$ cat src/rtl/usr_burst_shift.sv
// Parametrised universal shift register with rotate/arithmetic modes and a
// counted burst engine (start -> N steps -> done) on top of continuous stepping.
module usr_burst_shift #(
  parameter int WIDTH = 8,
  parameter int AMT_W = 3
) (
  input  logic             clk,
  input  logic             rst,
  input  logic             ena,
  input  logic [2:0]       mode,
  input  logic             start,
  input  logic [AMT_W-1:0] amount,
  input  logic [WIDTH-1:0] par_in,
  input  logic             ser_in_left,
  input  logic             ser_in_right,
  output logic [WIDTH-1:0] q,
  output logic             ser_out_right,
  output logic             ser_out_left,
  output logic             busy,
  output logic             done
);

  // Handshake: start is a request that is accepted on any edge where the
  // engine is IDLE and ena is high; busy acts as "not ready" for the whole
  // burst, and done is a single-cycle completion strobe with no back-pressure.
  typedef enum logic {IDLE = 1'b0, RUN = 1'b1} state_t;

  state_t           state, state_n;
  logic [AMT_W-1:0] cnt, cnt_n;
  logic [2:0]       mode_l, mode_l_n;
  logic [WIDTH-1:0] q_n;
  logic             done_n;
  logic [2:0]       step_mode;
  logic [WIDTH-1:0] step_q;

  always_comb begin
    step_mode = (state == RUN) ? mode_l : mode;
    case (step_mode)
      3'b001:  step_q = {ser_in_left, q[WIDTH-1:1]};
      3'b010:  step_q = {q[WIDTH-2:0], ser_in_right};
      3'b011:  step_q = par_in;
      3'b100:  step_q = {q[0], q[WIDTH-1:1]};
      3'b101:  step_q = {q[WIDTH-2:0], q[WIDTH-1]};
      3'b110:  step_q = {q[WIDTH-1], q[WIDTH-1:1]};
      default: step_q = q;
    endcase
  end

  always_comb begin
    state_n  = state;
    cnt_n    = cnt;
    mode_l_n = mode_l;
    q_n      = q;
    done_n   = 1'b0;
    case (state)
      IDLE: begin
        if (ena) begin
          if (start) begin
            // Zero-length burst completes immediately without touching q.
            if (amount != '0) begin
              mode_l_n = mode;
              cnt_n    = amount;
              state_n  = RUN;
            end else begin
              done_n = 1'b1;
            end
          end else begin
            q_n = step_q;
          end
        end
      end
      RUN: begin
        if (ena) begin
          q_n   = step_q;
          cnt_n = cnt - AMT_W'(1);
          if (cnt == AMT_W'(1)) begin
            state_n = IDLE;
            done_n  = 1'b1;
          end
        end
      end
      default: state_n = IDLE;
    endcase
  end

  always_ff @(posedge clk) begin
    if (rst) begin
      state  <= IDLE;
      cnt    <= '0;
      mode_l <= 3'b000;
      q      <= '0;
      done   <= 1'b0;
    end else begin
      state  <= state_n;
      cnt    <= cnt_n;
      mode_l <= mode_l_n;
      q      <= q_n;
      done   <= done_n;
    end
  end

  assign busy          = (state == RUN);
  assign ser_out_right = q[0];
  assign ser_out_left  = q[WIDTH-1];

endmodule

$ cat config.mk
export PLATFORM = asap7
export DESIGN_NAME = usr_burst_shift
export DESIGN_NICKNAME = d
export VERILOG_FILES = /design/src/rtl/usr_burst_shift.sv
export SDC_FILE = /design/constraint.sdc
export NUM_CORES = 1
export LEC_CHECK = 0
export ABC_CLOCK_PERIOD_IN_PS = 460
export BUFFER_PORTS_ARGS = -buffer_cell BUFx4_ASAP7_75t_R
export CORE_MARGIN = 2.5
export CORE_UTILIZATION = 58
export CORNER = TC
export DETAILED_ROUTE_END_ITERATION = 12
export PLACE_DENSITY = 0.86
export SLEW_MARGIN = 25
export SYNTH_ARGS = -nofsm -noshare
export SYNTH_HDL_FRONTEND = slang
export SYNTH_SLANG_ARGS = --single-unit
$ cat constraint.sdc
# times in ps, capacitances in fF
create_clock -name clk -period 460 [get_ports clk]
set_input_delay 46 -clock clk [delete_from_list [all_inputs] [get_ports clk]]
set_output_delay 46 -clock clk [all_outputs]
set_load 3 [all_outputs]
== After elaboration in Yosys (flattened, before gate mapping) ==
Index checks and enable logic that the tools add are counted.

* Latch bits: 0
* RAM bits: 0
* Output and inout bits: 12
* Memories: 0
* Input bits: 20
* Register bits: 16
* Bits in read-only memories: 0

* Equal/unequal tests: 12
* Multipliers: 0
* Bitwise operators: 1
* Shift operators: 0
* Reductions and logical operators: 4
* Muxes and demuxes: 23
* Div/mod/pow operators: 0
* Add/sub/neg operators: 1
* Order comparisons: 0

{| class="wikitable"
|+ Operator list
! cell !! number
|-
| one-hot mux 8 bit (6 select lines) || 1
|-
| 2-to-1 mux 8 bit || 3
|-
| one-hot mux 8 bit (2 select lines) || 1
|-
| 2-to-1 mux 3 bit || 5
|-
| 2-to-1 mux 1 bit || 10
|-
| != test 2 bit (second input constant) || 5
|-
| equality test 3 bit (second input constant) || 3
|-
| AND reduction 4 bit || 2
|-
| equality test 3 x 1 -> 1 bit (second input constant) || 2
|-
| equality test 3 x 2 -> 1 bit (second input constant) || 2
|-
| one-hot mux 3 bit (2 select lines) || 1
|-
| one-hot mux 1 bit (2 select lines) || 2
|-
| AND reduction 3 bit || 1
|-
| nonzero test 3 bit || 1
|-
| subtractor 3 x 1 -> 3 bit (second input constant) || 1
|-
| inverter 1 bit || 1
|}

== Logic depth before layout (Yosys ltp) ==
Gate-level depths: netlist of run 1.

* Depth after elaboration: 6
* Depth in mapped cells: 8
* Gate-level depth less buffers: 6

== Least setup slack after synthesis of run 1 ==
No wires, ideal clock.

* Kind: flip-flop to flip-flop
* Start: reg state (netlist: busy)
* End: reg q[0]
* Stages on the path, launching flop included: 9
* Path slack: 177.4 ps
* Buffers on the path: 2
* Data required time: 439.9 ps
* Clock period less this slack: 282.6 ps
* Arrival time: 262.5 ps
* Cells stage by stage: DFFHQNx1 > INVx5 > NAND2x1 > AND4x2 > BUFx6f > AO221x1 > BUFx6f > AO221x1 > OA211x2

* Cells in the longest elaborated chain, start to end: 6

{| class="wikitable"
|+ Ends and longest elaborated chain
! what !! RTL line !! RTL
|-
| from (decl) || 28 || <nowiki>state_t state, state_n;</nowiki>
|-
| from (signal assigned) || 94 || <nowiki>state <= state_n;</nowiki>
|-
| 2-to-1 mux 3 bit || 37 || <nowiki>step_mode = (state == RUN) ? mode_l : mode;</nowiki>
|-
| equality test 3 bit, or another cell as far along || 38 || <nowiki>case (step_mode)</nowiki>
|-
| one-hot mux 8 bit (6 select lines) || 38 ||
|-
| 2-to-1 mux 8 bit || 58 || <nowiki>if (start) begin</nowiki>
|-
| 2-to-1 mux 8 bit || 57 || <nowiki>if (ena) begin</nowiki>
|-
| one-hot mux 8 bit (2 select lines) || 55 || <nowiki>case (state)</nowiki>
|-
| to (signal assigned) || 97 || <nowiki>q <= q_n;</nowiki>
|-
| to (decl) || 16 || <nowiki>output logic [WIDTH-1:0] q,</nowiki>
|}

Several ways; a longest one is shown, not always the timed one. The select of a mux whose other input is x is not followed.
A chain may end at the register's enable or synchronous reset.

== Worst setup path in the final report of run 1 ==
Ends and elaborated chain as after synthesis.

==> reports/metrics.yaml, run 1 <==
timing:
  setup_ws_ps: 113
  min_period_ps: 347
  tightest_slew_ps: 113
  fin_skew_ps: 3.94
  hold_viol: 0
  max_freq_mhz: 2880
  fin_crit_sh_pct: 75.5
  final-setup-viol-count: 0
  rsz0062_at_grt: "false"
  hold_slack_ps: 24.5
  slew_violations: 0
  slew_headroom_pct: 64.6
  fin_tns_setup_ps: 0
worst_hold_path:
  min_path_type: "in2reg"
route:
  num_vias: 1405
  avgRoutedWirePerCell_microns: 1.94
  initialDrtViolationCount: 71
  ant_nets: 0
  wl_microns: 386
  drc_errors: 0
  dr.pass1.iters: 3
  routed_via_density: 7.06
placement:
  placed_area_sq_um: 20.2
  io_buffer_count: 31
  place_congestion: 0.503
  place_ws_ps: 116
  dp_hpwl_microns: 314
  place_inst: 195
power_and_ir_drop:
  power.density_nw_per_um2: 6100
  p_leak_nw: 17.0
  power.total_mw: 0.125
  peakVddDrop_v: 0.00413
final_layout:
  fin_area_sq_um: 20.6
  layout.cells.non_filler: 199
  fillers: 146
  layout.nets: 182
  mostFrequentLayoutCells: "BUFx4 (31), INVx1 (18), NAND2x1 (16), DFFHQNx1 (16), AO21x1 (10)"
  mostFrequentLayoutCell: "BUFx4"
  n_antenna_cell: 0
  layout-drive-gt1-share_pct: 41.0
  utilization_pct: 75.8
  syn2layout_area_growth_pct: 22.6
clock_tree:
  ctsHoldBuffers: 0
  cts_setup_buffers: 0
  htree_levels: 1
  clock_latency_ps: 45
  cts_buffer_depth: 2
  cts_tree: "done"
  cts_resized: 0
  tritoncts.num_buffers: 3
  cts.sinks: 16
  root_buffer: "BUFx2"
  clk_pin_slew_ps: 30
die:
  start_util_pct: 61.8
  fp.dieW_microns: 10.4
  die_h_microns: 10.4
  io_pins: 32
  coreArea_sq_um: 27.1
  dieArea_sq_um: 108
  rows: 19
synthesis:
  synth_seq_cells: 16
  yosysWarnings: 1
  syn_avg_cell_area_sq_um: 0.125
  syn-num-nets: 154
  synthCells: 134
  synth.yosys.seq_area_share_pct: 27.8
  synth.cell_area_sq_um: 16.8
  synth_cell_types: 27
setup_path:
  cp.arrival_ps: 382
  critPathTopFamily: "compound AO/OA/AOI/OAI gates"
  cp-start-kind: "register"
  cp_max_fo: 11
  critPathKind: "reg2reg"
  crit_path_cell_trace: "INVx5 -> NAND2x1 -> AND4x2 -> AO221x1 -> AO221x1 -> OA211x2"
  cp_num_buf_inv: 1
  required_ps: 494
  crit_path_end_kind: "register"
  slowest_delay_ps: 104
  crit_top_cell: "AO221x1"
  slowest_stage: "DFFHQNx1"
global_routing:
  grt_pass1_vias: 1277
  grt_pass1_wl_microns: 625
  gr-total-overflow: 0
  grt_max_degree: 12
  track_usage_pct: 4.38
run:
  cap_violations: 0
status:
  status: "finished, final reports clean"
[layer usage]
metal	track usage (%)	vias up	routed length (microns)
M6	0	0	0
M4	2.21	22	43
M3	7.46	107	167
M1	-	546	-
M5	2.01	0	24
M7	0	-	0
M2	9.84	730	150
[synthesized netlist by cell type]
master    instances  share of area, %
OR2x2             3               1.6
AND4x2            1              0.70
AOI22x1           7               6.1
OA222x2           7               7.3
BUFx2             4               1.7
AOI21x1           5               3.5
NOR2x1            4               2.1
BUFx6f            3               2.6
NAND2x2           1              0.87
NAND3x1           1              0.96
AND4x1            2               1.2
NAND2x1          16               8.3
BUFx3             1              0.52
AO21x1           10               5.2
AOI211x1          1               1.0
AO211x2           1               1.4
INVx1            18               4.7
AO22x1            2               1.6
AO221x1           4               3.5
AOI221x1          2               2.4
OA211x2           9               6.3
INVx5             1              0.61
OA21x2            3               1.8
AND2x2            5               2.6
AND3x1            6               3.1
OR3x1             1              0.52
DFFHQNx1         16                28
[final timing paths]
path	endpoint	start	cells after the start	slack, ps
min reg2reg	q[3]	q[3]	1	70
max reg2reg	q[0]	busy	6	113
min	cnt[2]	rst	2	24
max	q[0]	busy	6	113
[flip-flops by register name, indices dropped and copies added (netlist names)]
register  flops
busy          1
cnt           3
done          1
mode_l        3
q             8
[area by class of cell]
| type | instances | area, sq um | area share (%) |
|---|---|---|---|
| Clock buffer | 4 | 0.335 | 1.63 |
| Inverter | 19 | 0.889 | 4.32 |
| Tap cell | 38 | 1.11 | 5.39 |
| Timing Repair Buffer | 31 | 3.16 | 15.4 |
| Sequential cell | 16 | 4.67 | 22.7 |
| Multi-Input combinational cell | 91 | 10.4 | 50.6 |
[report_power, final]
| group | switching, mW | internal (mW) |
|---|---|---|
| registers | 0.00483 | 0.0465 |
| clock network | 0.0139 | 0.0107 |
| logic | 0.0254 | 0.0241 |
| total | 0.0441 | 0.0813 |
[kinds of logic (layout without fill, tap and decap cells)]
family / count (synthesis) / count (layout) / share of synthesized area, %
AOI/OAI and AO/OA: 51 / 51 / 40.1
buffers and inverters: 27 / 54 / 10.2
and+or+nand+nor: 40 / 40 / 22.0
DFF: 16 / 16 / 27.8
Note: power is estimated with default switching activity, not from simulation.
==> run 2: changes to the inputs <==
- ABC_CLOCK_PERIOD_IN_PS: 460 -> 320
- CORE_UTILIZATION: 58 -> 54
- PLACE_DENSITY: 0.86 -> 0.81
- clock period: 460 -> 320 ps (I/O delays scaled with it)
==> reports/metrics.yaml, run 2 (same netlist as run 1, synthesis figures left out) <==
clock_tree:
  cts_buffer_depth: 2  # unchanged
  root_buffer: "BUFx2"  # unchanged
  cts_resized: 0  # unchanged
  cts_setup_buffers: 0  # unchanged
  cts_tree: "done"  # unchanged
  htree_levels: 1  # unchanged
  tritoncts.num_buffers: 3  # unchanged
  clk_pin_slew_ps: 29  # was 30 ps
  clock_latency_ps: 43  # was 45 ps
  cts.sinks: 16  # unchanged
  ctsHoldBuffers: 0  # unchanged
route:
  wl_microns: 388  # was 386 microns
  initialDrtViolationCount: 69  # was 71
  num_vias: 1359  # was 1405
  routed.top_layer: "M5"  # unchanged
  routed_via_density: 6.73  # was 7.06
  ant_nets: 0  # unchanged
  wl_m3_microns: 174  # was 167 microns
  m2_length_microns: 145  # was 150 microns
  dr_wl_m4_microns: 49  # was 43 microns
  drc_errors: 0  # unchanged
  avgRoutedWirePerCell_microns: 1.92  # was 1.94 microns
  dr.pass1.iters: 4  # was 3
setup_path:
  crit_path_cell_trace: "INVx5 -> NAND2x1 -> AND4x2 -> AO221x1 -> BUFx3 -> NAND2x1 -> OA211x2"  # was INVx5 -> NAND2x1 -> AND4x2 -> AO221x1 -> AO221x1 -> OA211x2
  startpoint: "busy"  # unchanged
  cp.arrival_ps: 335  # was 382 ps
  crit_top_cell: "NAND2x1"  # was AO221x1
  endpoint: "q[0]"  # unchanged
  reg2reg_slack_ps: 27  # was 113 ps
  required_ps: 362  # was 494 ps
  crit_path_end_kind: "register"  # unchanged
  critPathKind: "reg2reg"  # unchanged
  critPathTopFamily: "simple AND/OR/NAND/NOR gates"  # was compound AO/OA/AOI/OAI gates
  cp_num_buf_inv: 2  # was 1
  slowest_delay_ps: 82  # was 104 ps
  r2r-end: "q[0]"  # unchanged
  cp.depth: 7  # was 6
  slowest_stage: "DFFHQNx1"  # unchanged
  cp-start-kind: "register"  # unchanged
  r2r_start: "busy"  # unchanged
  cp_max_fo: 9  # was 11
  reg2reg_depth: 7  # was 6
placement:
  io_buffer_count: 31  # unchanged
  place_inst: 198  # was 195
  dp_hpwl_microns: 322  # was 314 microns
  place_congestion: 0.505  # was 0.503
  placed_area_sq_um: 20.5  # was 20.2 sq um
timing:
  min_period_ps: 293  # was 347 ps
  slew_headroom_pct: 70.3  # was 64.6%
  hold_viol: 0  # unchanged
  slew_violations: 0  # unchanged
  final-setup-viol-count: 0  # unchanged
  rsz0062_at_grt: "false"  # unchanged
  fin_skew_ps: 3.05  # was 3.94 ps
  fin_crit_sh_pct: 91.6  # was 75.5%
  max_freq_mhz: 3410  # was 2880 MHz
  fin_tns_setup_ps: 0  # unchanged
  tightest_slew_ps: 95.1  # was 113 ps
  hold_slack_ps: 12.3  # was 24.5 ps
final_layout:
  regArea_sq_um: 4.67  # unchanged
  utilization_pct: 73.7  # was 75.8%
  largest_reg_flops: 8  # unchanged
  n_antenna_cell: 0  # unchanged
  top_register: "q"  # unchanged
  mostFrequentLayoutCells: "BUFx4 (31), INVx1 (18), NAND2x1 (16), DFFHQNx1 (16), AO21x1 (10)"  # unchanged
  fillers: 168  # was 146
  layout.nets: 185  # was 182
  mostFrequentLayoutCell: "BUFx4"  # unchanged
  multiInputGateArea_sq_um: 10.4  # unchanged
  fin_area_sq_um: 20.8  # was 20.6 sq um
  layout-drive-gt1-share_pct: 42.1  # was 41.0%
  syn2layout_area_growth_pct: 24.1  # was 22.6%
  layout.cells.non_filler: 202  # was 199
  top_regs: "q (8), cnt (3), mode_l (3)"  # unchanged
global_routing:
  grt_max_degree: 11  # was 12
  track_usage_pct: 4.16  # was 4.38%
  gr-total-overflow: 0  # unchanged
  grt_pass1_vias: 1267  # was 1277
  grt_pass1_wl_microns: 607  # was 625 microns
power_and_ir_drop:
  power.density_nw_per_um2: 8680  # was 6100 nW/um^2
  p_leak_nw: 17.4  # was 17.0 nW
  peakVddDrop_v: 0.00594  # was 0.00413 V
status:
  status: "finished, final reports clean"  # unchanged
die:
  fp.dieW_microns: 10.6  # was 10.4 microns
  rows: 19  # unchanged
  start_util_pct: 59.4  # was 61.8%
  io_pins: 32  # unchanged
  dieArea_sq_um: 112  # was 108 sq um
  coreArea_sq_um: 28.3  # was 27.1 sq um
  die_h_microns: 10.6  # was 10.4 microns
worst_hold_path:
  min_path_type: "in2reg"  # unchanged
run:
  cap_violations: 0  # unchanged
==> run 2: changes by cell type in the layout (fill, tap and decap cells not counted), sizes merged <==
cell / delta
BUF: +3
==> run 2: per-layer routing <==
layer  GRT usage, %  vias to the layer above
M1                -                      552
M2             9.15                      693
M3             7.46                       93
M4             2.28                       21
M5             1.42                        0
M6                0                        0
M7                0                        -
==> run 2: final cells by class <==
class | count | area share [%]
sequential | 16 | 22.4
tap | 38 | 5.32
inverter | 19 | 4.27
timing repair buffer | 34 | 16.4
clock buffer | 4 | 1.61
multi-input combinational | 91 | 50.0
==> run 2: how the worst min path moves through the flow <==
stage                     startpoint      to  slack, ps  cells past startpoint
after detailed placement         rst  cnt[1]         63                      2
after global placement           rst  cnt[2]         62                      2
after global routing             rst  cnt[1]         11                      2
after floorplan                  ena    busy         49                      2
after CTS                        rst  cnt[1]         12                      2
final                            rst  cnt[2]         12                      2
==> run 2: power by group <==
part           internal (mW)  switching, mW  leakage (nW)
Combinational         0.0359         0.0373          13.5
Clock                 0.0154         0.0191         0.341
Sequential            0.0668        0.00630          3.59
Total                  0.118         0.0627          17.4
==> run 2: worst reg2reg max path: stages (launching register included) <==
cell and delay (ps):
DFFHQNx1 82, INVx5 20, NAND2x1 28, AND4x2 54, AO221x1 36, BUFx3 27
NAND2x1 10, OA211x2 35
==> run 2: stage by stage <==
step,setup slack [ps],power (mW)
2_1_floorplan,37.4,0.132
3_3_place_gp,35.4,0.148
3_5_place_dp,29.1,0.149
4_1_cts,28.4,0.181
5_1_grt,19.0,0.187
6_report,26.9,0.181
==> run 3: changes to the inputs <==
- REMOVE_ABC_BUFFERS: unset -> 1
==> reports/metrics.yaml, run 3 (same netlist as run 1, synthesis figures left out) <==
status:
  status: "finished, final reports clean"  # unchanged
clock_tree:
  cts_tree: "done"  # unchanged
  clock_latency_ps: 45  # was 43 ps
  root_buffer: "BUFx2"  # unchanged
  cts_resized: 0  # unchanged
  ctsHoldBuffers: 0  # unchanged
  htree_levels: 1  # unchanged
  cts_setup_buffers: 0  # unchanged
  clk_pin_slew_ps: 30  # was 29 ps
  cts.sinks: 16  # unchanged
  cts_buffer_depth: 2  # unchanged
  tritoncts.num_buffers: 3  # unchanged
power_and_ir_drop:
  power.total_mw: 0.183  # was 0.181 mW
  combPwrFrac_pct: 40.6  # was 40.5%
  p_int_mw: 0.118  # about the same
  p_sw_share_pct: 35.3  # was 34.7%
  p_leak_nw: 17.4  # unchanged
  peakVddDrop_v: 0.00418  # was 0.00594 V
  p_seq_share_pct: 39.9  # was 40.5%
  power_switching_mw: 0.0645  # was 0.0627 mW
  pwr-share-clk_pct: 19.5  # was 19.1%
  power.density_nw_per_um2: 8760  # was 8680 nW/um^2
setup_path:
  cp.arrival_ps: 333  # was 335 ps
  critPathKind: "reg2reg"  # unchanged
  r2r_start: "busy"  # unchanged
  crit_path_end_kind: "register"  # unchanged
  reg2reg_depth: 7  # unchanged
  cp_max_fo: 10  # was 9
  required_ps: 364  # was 362 ps
  cp-start-kind: "register"  # unchanged
  reg2reg_slack_ps: 31  # was 27 ps
  r2r-end: "q[0]"  # unchanged
worst_hold_path:
  min_path_type: "in2reg"  # unchanged
  hold_path_end: "cnt[1]"  # was cnt[2]
  hold_path_depth: 2  # unchanged
  hold_start: "rst"  # unchanged
route:
  wl_microns: 409  # was 388 microns
  dr.pass1.iters: 5  # was 4
  initialDrtViolationCount: 82  # was 69
  ant_nets: 0  # unchanged
  num_vias: 1406  # was 1359
  routed_via_density: 6.96  # was 6.73
  avgRoutedWirePerCell_microns: 2.02  # was 1.92 microns
  drc_errors: 0  # unchanged
final_layout:
  utilization_pct: 73.7  # unchanged
  mostFrequentLayoutCell: "BUFx4"  # unchanged
  syn2layout_area_growth_pct: 24.1  # unchanged
  mostFrequentLayoutCells: "BUFx4 (31), INVx1 (18), NAND2x1 (16), DFFHQNx1 (16), AO21x1 (10)"  # unchanged
  layout.nets: 185  # unchanged
  largest_reg_flops: 8  # unchanged
  top_regs: "q (8), cnt (3), mode_l (3)"  # unchanged
  layout-drive-gt1-share_pct: 42.1  # unchanged
  top_register: "q"  # unchanged
  n_antenna_cell: 0  # unchanged
timing:
  hold_viol: 0  # unchanged
  rsz0062_at_grt: "false"  # unchanged
  max_freq_mhz: 3460  # was 3410 MHz
  slew_headroom_pct: 69.6  # was 70.3%
  setup_ws_ps: 30.6  # was 26.9 ps
  hold_slack_ps: 10.1  # was 12.3 ps
  min_period_ps: 289  # was 293 ps
  final-setup-viol-count: 0  # unchanged
  slew_violations: 0  # unchanged
  fin_crit_sh_pct: 90.4  # was 91.6%
  fin_skew_ps: 2.95  # was 3.05 ps
  tightest_slew_ps: 97.2  # was 95.1 ps
die:
  start_util_pct: 59.4  # unchanged
  coreArea_sq_um: 28.3  # unchanged
  dieArea_sq_um: 112  # unchanged
  fp.dieW_microns: 10.6  # unchanged
  rows: 19  # unchanged
  io_pins: 32  # unchanged
  die_h_microns: 10.6  # unchanged
placement:
  dp_hpwl_microns: 334  # was 322 microns
  place_ws_ps: 34.7  # was 29.1 ps
  io_buffer_count: 31  # unchanged
  place_congestion: 0.487  # was 0.505
global_routing:
  track_usage_pct: 4.47  # was 4.16%
  grt_pass1_wl_microns: 661  # was 607 microns
  grt_pass1_vias: 1328  # was 1267
  grt_max_degree: 11  # unchanged
  gr-total-overflow: 0  # unchanged
run:
  cap_violations: 0  # unchanged
run 3: how the worst max path moves through the flow:
stage | from | to | depth (start not counted)
finish | busy | q[0] | 7
global route | busy | q[3] | 7
CTS | busy | q[0] | 7
detailed placement | busy | q[3] | 7
global placement | busy | q[3] | 7
floorplan | busy | q[0] | 6
run 3: area by class of cell:
type	instances	area [sq um]
Inverter	19	0.889
Fill cell	170	7.42
Multi-Input combinational cell	91	10.4
Clock buffer	4	0.335
Sequential cell	16	4.67
Timing Repair Buffer	34	3.43
Tap cell	38	1.11
run 3: critical path, stage by stage, from the launching register on:
cell	delay, ps
DFFHQNx1	70
BUFx3	37
NAND2x2	21
AND4x2	52
AO221x1	35
BUFx3	27
NAND2x1	10
OA211x2	35
run 3: metrics by stage:
| step | TNS [ps] | instances | area, sq um |
|---|---|---|---|
| 3_3_place_gp | 0 | 198 | 20.5 |
| 4_1_cts | 0 | 202 | 20.8 |
| 2_1_floorplan | -9.07 | 126 | 16.0 |
| 3_5_place_dp | 0 | 198 | 20.5 |
| 6_report | 0 | 202 | 20.8 |
| 5_1_grt | 0 | 202 | 20.8 |
run 3: power groups by stage:
stage	Sequential, mW	Combinational (mW)	Clock (mW)
6_report	0.0729	0.0741	0.0357
5_1_grt	0.0733	0.0772	0.0381
4_1_cts	0.0728	0.0743	0.0357
3_5_place_dp	0.0754	0.0740	0
3_3_place_gp	0.0753	0.0730	0
2_1_floorplan	0.0752	0.0516	0
run 3: per-layer routing:
metal  wire (microns)  track usage, %  vias up
M5                 24            1.57        0
M7                  0               0        -
M1                  -               -      552
M4                 51            2.35       22
M2                142            9.37      738
M3                191            8.46       94
M6                  0               0        0
